## config.mk

```make
export PLATFORM = asap7
export DESIGN_NAME = inst_fetch_queue
export DESIGN_NICKNAME = d
export VERILOG_FILES = /design/src/rtl/inst_fetch_queue.sv
export SDC_FILE = /design/constraint.sdc
export NUM_CORES = 1
export LEC_CHECK = 0
export BUFFER_PORTS_ARGS = -buffer_cell BUFx2_ASAP7_75t_R
export CORE_UTILIZATION = 45
export CORNER = BC
export CTS_CLUSTER_DIAMETER = 5
export CTS_CLUSTER_SIZE = 20
export DETAILED_ROUTE_END_ITERATION = 7
export GPL_TIMING_DRIVEN = 0
export MAX_ROUTING_LAYER = M5
export PLACE_DENSITY_LB_ADDON = 0.12
export SLEW_MARGIN = 5
export SYNTH_ARGS = -nofsm -noshare
export SYNTH_HDL_FRONTEND = slang
export SYNTH_SLANG_ARGS = --single-unit
```

## constraint.sdc

```tcl
# times in ps, capacitances in fF
create_clock -name clk -period 2170 [get_ports clk]
set_input_delay 434 -clock clk [delete_from_list [all_inputs] [get_ports clk]]
set_output_delay 434 -clock clk [all_outputs]
set_load 5 [all_outputs]
```

## src/rtl/inst_fetch_queue.sv

```systemverilog
// Instruction fetch front end: PC generation, ROM request issue, return queue.
// Ports: clk/rst, rom_ce/rom_addr/rom_data (sync ROM), br_valid/br_target
// (redirect), id_valid/id_ready/id_pc/id_inst (decode handshake), q_count.
module inst_fetch_queue #(
    parameter int                ADDR_W   = 32,
    parameter int                DATA_W   = 32,
    parameter int                DEPTH    = 4,
    parameter logic [ADDR_W-1:0] RESET_PC = '0
) (
    input  logic                       clk,
    input  logic                       rst,
    output logic                       rom_ce,
    output logic [ADDR_W-1:0]          rom_addr,
    input  logic [DATA_W-1:0]          rom_data,
    input  logic                       br_valid,
    input  logic [ADDR_W-1:0]          br_target,
    output logic                       id_valid,
    input  logic                       id_ready,
    output logic [ADDR_W-1:0]          id_pc,
    output logic [DATA_W-1:0]          id_inst,
    output logic [$clog2(DEPTH):0]     q_count
);

    localparam int PW = $clog2(DEPTH);
    localparam int CW = PW + 1;

    logic [ADDR_W-1:0] pc_q;
    logic [ADDR_W-1:0] inflight_pc;
    logic              inflight;
    logic              squash;
    logic [ADDR_W-1:0] mem_pc   [DEPTH];
    logic [DATA_W-1:0] mem_inst [DEPTH];
    logic [PW-1:0]     wr_ptr;
    logic [PW-1:0]     rd_ptr;
    logic [CW-1:0]     count;

    logic [CW:0]       used;
    logic              issue;
    logic              push;
    logic              pop;
    logic [ADDR_W-1:0] target_aligned;

    // Credits cover both held entries and the word still coming back,
    // so a push can never land on a full queue.
    assign used  = {1'b0, count} + {{CW{1'b0}}, inflight};
    assign issue = !rst && !br_valid && (used < (CW+1)'(DEPTH));

    assign rom_ce   = issue;
    assign rom_addr = pc_q;

    assign push = inflight && !squash;
    assign pop  = id_valid && id_ready;

    assign target_aligned = br_target & ~ADDR_W'(3);

    assign id_valid = (count != '0);
    assign id_pc    = mem_pc[rd_ptr];
    assign id_inst  = mem_inst[rd_ptr];
    assign q_count  = count;

    always_ff @(posedge clk or posedge rst) begin
        if (rst) begin
            pc_q        <= RESET_PC;
            inflight_pc <= '0;
            inflight    <= 1'b0;
            squash      <= 1'b0;
            wr_ptr      <= '0;
            rd_ptr      <= '0;
            count       <= '0;
            for (int i = 0; i < DEPTH; i++) begin
                mem_pc[i]   <= '0;
                mem_inst[i] <= '0;
            end
        end else begin
            inflight <= issue;
            squash   <= br_valid;
            if (issue) begin
                inflight_pc <= pc_q;
            end
            if (br_valid) begin
                // Redirect wins over any push/pop this cycle.
                pc_q   <= target_aligned;
                wr_ptr <= '0;
                rd_ptr <= '0;
                count  <= '0;
            end else begin
                if (issue) begin
                    pc_q <= pc_q + ADDR_W'(4);
                end
                if (push) begin
                    mem_pc[wr_ptr]   <= inflight_pc;
                    mem_inst[wr_ptr] <= rom_data;
                    wr_ptr           <= wr_ptr + PW'(1);
                end
                if (pop) begin
                    rd_ptr <= rd_ptr + PW'(1);
                end
                if (push && !pop) begin
                    count <= count + CW'(1);
                end else if (pop && !push) begin
                    count <= count - CW'(1);
                end
            end
        end
    end

endmodule

```

* After elaboration in Yosys (flattened, before gate mapping)
Cells that the tools add are included.
** Cells by class
- $add $sub $neg :: 6
- Mux-type cells :: 19
- Bitwise logic cells :: 3
- $lt $le $gt $ge :: 4
- Reductions and logical operators :: 18
** Operators by type and width (number)
- $bwmux 128 :: 2
- $mux 32 :: 7
- $bmux 32 s2 :: 2
- $demux 32 s2 :: 1
- $add 32x3->32 const B :: 1
- $mux 3 :: 3
- $mux 2 :: 4
- $logic_and 1x1->1 :: 7
- $ge 3x3->1 const B :: 2
- $not 2->3 :: 2
- $reduce_bool 2->1 :: 3
- $reduce_bool 3->1 :: 2
- $logic_not 1->1 :: 5
- $add 2x1->2 const B :: 2
- $add 3x1->4 :: 1
- $lt 4x3->1 const B :: 1
- $add 3x1->3 const B :: 1
- $lt 3x1->1 const B :: 1
- $sub 3x1->3 const B :: 1
- $reduce_and 2->1 :: 1
- $not 1->1 :: 1
** Word-level totals
- Input port bits :: 68
- Output and inout bits :: 101
- Word-level logic and storage cells :: 65
- Register bits after elaboration :: 329

* Logic depth before layout (Yosys ltp)
- Depth in word-level cells :: 7
- Mapped depth :: 9
- Depth with buffers taken out :: 8

* Worst setup path after synthesis
Ideal clock, no wire load.
- Path type :: input to output
- Start :: input br_valid
- End :: output rom_ce
- Stages :: 5
- Path slack :: 1199.6 ps
- Arrival time :: 536.4 ps
- Data required time :: 1736.0 ps
- Path buffers :: 2
- Path through :: NOR2x1 NAND3x1 INVx1 BUFx2 BUFx2
** On the way
- Word-level cells in the longest chain between the ends :: 3
** Ends and longest elaborated chain
- start, declared :: RTL line 15 : input logic br_valid,
- $logic_not 1->1 :: RTL line 46 : assign issue = !rst && !br_valid && (used < (CW+1)'(DEPTH));
- $logic_and 1x1->1 (2 in series) :: RTL line 46
- end, declared :: RTL line 12 : output logic rom_ce,
No other way between the ends.

* Worst setup path in the final report
Ends and elaborated chain as after synthesis.

==> results by group <==
Pwr
  – Peak VDD IR: 0.991 mV
  – Power consumption: 1.07 mW
  – Pwr Density: about 3700 nW/µm²
  – Leak: 157 nW

Yosys
  – Simple-Gate Fraction of Synth Area: 0.185
  – Xor/xnor share of the synthesized area: 0.00338
  – Synth Register Bits: 317
  – Yosys warns: 1
  – Synth async-reset ratio: 1.00
  – Syn Area/Cell: about 0.14 µm²
  – Adder-Cell Fraction of Synth Area: 0.000859
  – Synth cell types: 31
  – Largest family of logic cells by synthesized area: compound AO/OA/AOI/OAI gates
  – Synth Cell Area: 238 µm²
  – Seq/Total Area, Yosys: 0.506
  – Compound-Gate Fraction of Synth Area: 0.233
  – Most used DFF post-synth: DFFASRHQNx1
  – Cells after synthesis: ~1700

Drt
  – Vias: ~17000
  – 1st-iter DRT viols: between 300 and 400
  – WL/cell: 2.44 µm
  – Routed Antenna Nets: 0
  – First-pass DRT Iterations: 4
  – DRT Wirelength: ~5900 µm
  – Vias per cell: roughly 7.2
  – DRC errors left: 0

Cells and area
  – Final core occ: 0.560
  – Share of cells above drive strength 1: 0.351
  – Most frequent cells in the layout: 317 x DFFASRHQNx1, 317 x TIEHIx1, 284 x BUFx2, 212 x NAND2x1, 210 x OA21x2
  – FILL cells: ~2800
  – Diodes inserted: 0
  – Final nets: between 2000 and 2500
  – Multi-input gate area: roughly 100 µm²
  – Synth-to-layout area growth: 22.5%
  – Register Area: 120 µm²
  – Final non-filler cell total: ~2400

Critical path
  – CP Launch Type: primary input
  – Critical path peak fanout: 11
  – Crit. End Element: primary output
  – FF-to-FF path depth: 8
  – Crit path kind: in -> out
  – Worst EP required: roughly 1700 ps
  – CP arrival: between 600 and 700 ps

Floorplan
  – Chip Width: about 25 µm
  – Die height: ~25 µm
  – IO Pins: ~170
  – Die area: 624 µm²
  – Starting Density: 0.457
  – Row count: 84
  – Core area: just over 500 µm²

Global route
  – GR Overflow Total: 0
  – Largest net degree at the start of global routing: 58
  – Tot GR Track Use: 0.149
  – First-pass GRT wire length: 8890 µm
  – Vias in the first global route: 15895

Clocking
  – Max Root-Sink Buffers: 3
  – Root Driver: BUFx8
  – CTS tree: built
  – CTS resizes: 0
  – CTS H-tree lvls: 2
  – # clock sinks: roughly 320
  – Setup Buffers After CTS: 0
  – Clock-pin slew on the worst setup and hold paths: about 8.6 ps
  – Worst-skew pair later-pin latency: 75 ps
  – Hold_buf cts: 0
  – Total CTS buffers: 48

Timing
  – Period utilization: 0.483
  – RSZ-0062 raised after global routing: no
  – Final Max Tran Viols: 0
  – Worst-Margin Slew: ~100 ps
  – Post-Route Skew: about 8 ps
  – # setup viols final: 0
  – Tmin final: approximately 1000 ps
  – Setup total negative slack: 0 ps
  – Hold violation count in the final report: 0
  – Rel. slew slack: 0.674
  – F_max: around 0.95 GHz

Flow run
  – Number of max-cap violations: 0

Status
  – Status: complete, no violations

Placed design
  – IO Port Bufs: about 160
  – HPWL after DPL: 4100 µm
  – Placed Cells: roughly 2300
  – Gpl congestion: slightly above 0.6

Worst hold path
  – Worst hold path class: reg -> reg
  – Hold Path Depth: 1
[synth_stat cells, types with 8 or more instances]
master	count	area share
AND2x2	73	0.027
AND4x1	8	0.0034
AO21x1	161	0.059
AO32x1	14	0.0069
AOI21x1	70	0.034
BUFx2	121	0.037
DFFASRHQNx1	317	0.51
INVx1	176	0.032
NAND2x1	212	0.078
NOR2x1	81	0.030
OA211x2	68	0.033
OA21x2	210	0.090
OR2x2	40	0.015
OR3x1	50	0.018
[worst paths after layout]
check                           slack, ps                           to                     from
min in group asynchronous             380             squash$_DFF_PP0_                      rst
max in group asynchronous            1681  inflight_pc[13]$_DFFE_PP0P_                      rst
worst min-delay path                   40       mem_pc[71]$_DFFE_PP0P_   mem_pc[71]$_DFFE_PP0P_
worst min register to register         40       mem_pc[71]$_DFFE_PP0P_   mem_pc[71]$_DFFE_PP0P_
worst max register to register       1921     rom_addr[17]$_DFFE_PP0P_  rom_addr[2]$_DFFE_PP0P_
worst max-delay path                 1121                       rom_ce                 br_valid
[sequential cells by signal (all words and copies together) (netlist names), 2 cells and up]
| name | flops |
|---|---|
| mem_inst | 128 |
| mem_pc | 120 |
| inflight_pc | 30 |
| rom_addr | 30 |
| q_count | 3 |
| rd_ptr | 2 |
| wr_ptr | 2 |
[stage by stage]
stage	cell area (µm²)	setup slack, ps	hold WS, ps
2_1_floorplan	252	1130	39.5
3_3_place_gp	268	944	40.5
3_5_place_dp	270	1121	40.7
4_1_cts	291	1121	40.9
5_1_grt	291	1114	41.0
6_report	291	1121	40.5
[worst max-delay path, cell delays in order]
cell	delay, ps
BUFx2	19
NOR2x1	16
NAND3x1	37
INVx1	18
BUFx2	27
BUFx2	29
BUFx2	26
[logic make-up after synthesis]
kind of cell,Yosys count
AOI/OAI and AO/OA,539
and+or+nand+nor,494
DFF,317
buffers and inverters,301
xor gates and xnor gates,5
other,2
adders and majority gates,1
[per-layer routing]
layer	share of wire	vias up	wire [µm]	track usage
M4	0.10	177	587	0.0282
M6	0	0	0	-
M2	0.36	9850	2100	0.255
M3	0.51	1099	3000	0.245
M1	-	6233	-	-
M7	0	-	0	-
M5	0.029	0	172	0.0265
[area by class of cell]
type                    count  area share
plain buffers             125      0.0315
clock buffers              59      0.0578
clock inverters            29      0.0137
inverters                 176      0.0266
multi-input cells        1039       0.345
flip-flops and latches    317       0.413
well taps                 168      0.0168
tie cells                 321      0.0483
repair buffers            168      0.0472
[report_power, final]
group | total [mW] | internal, mW | switching (mW)
Combinational | 0.389 | 0.170 | 0.219
Clock | 0.354 | 0.228 | 0.126
Sequential | 0.325 | 0.279 | 0.0465
Total | 1.07 | 0.677 | 0.391
Note: power is estimated with default switching activity, not from simulation.
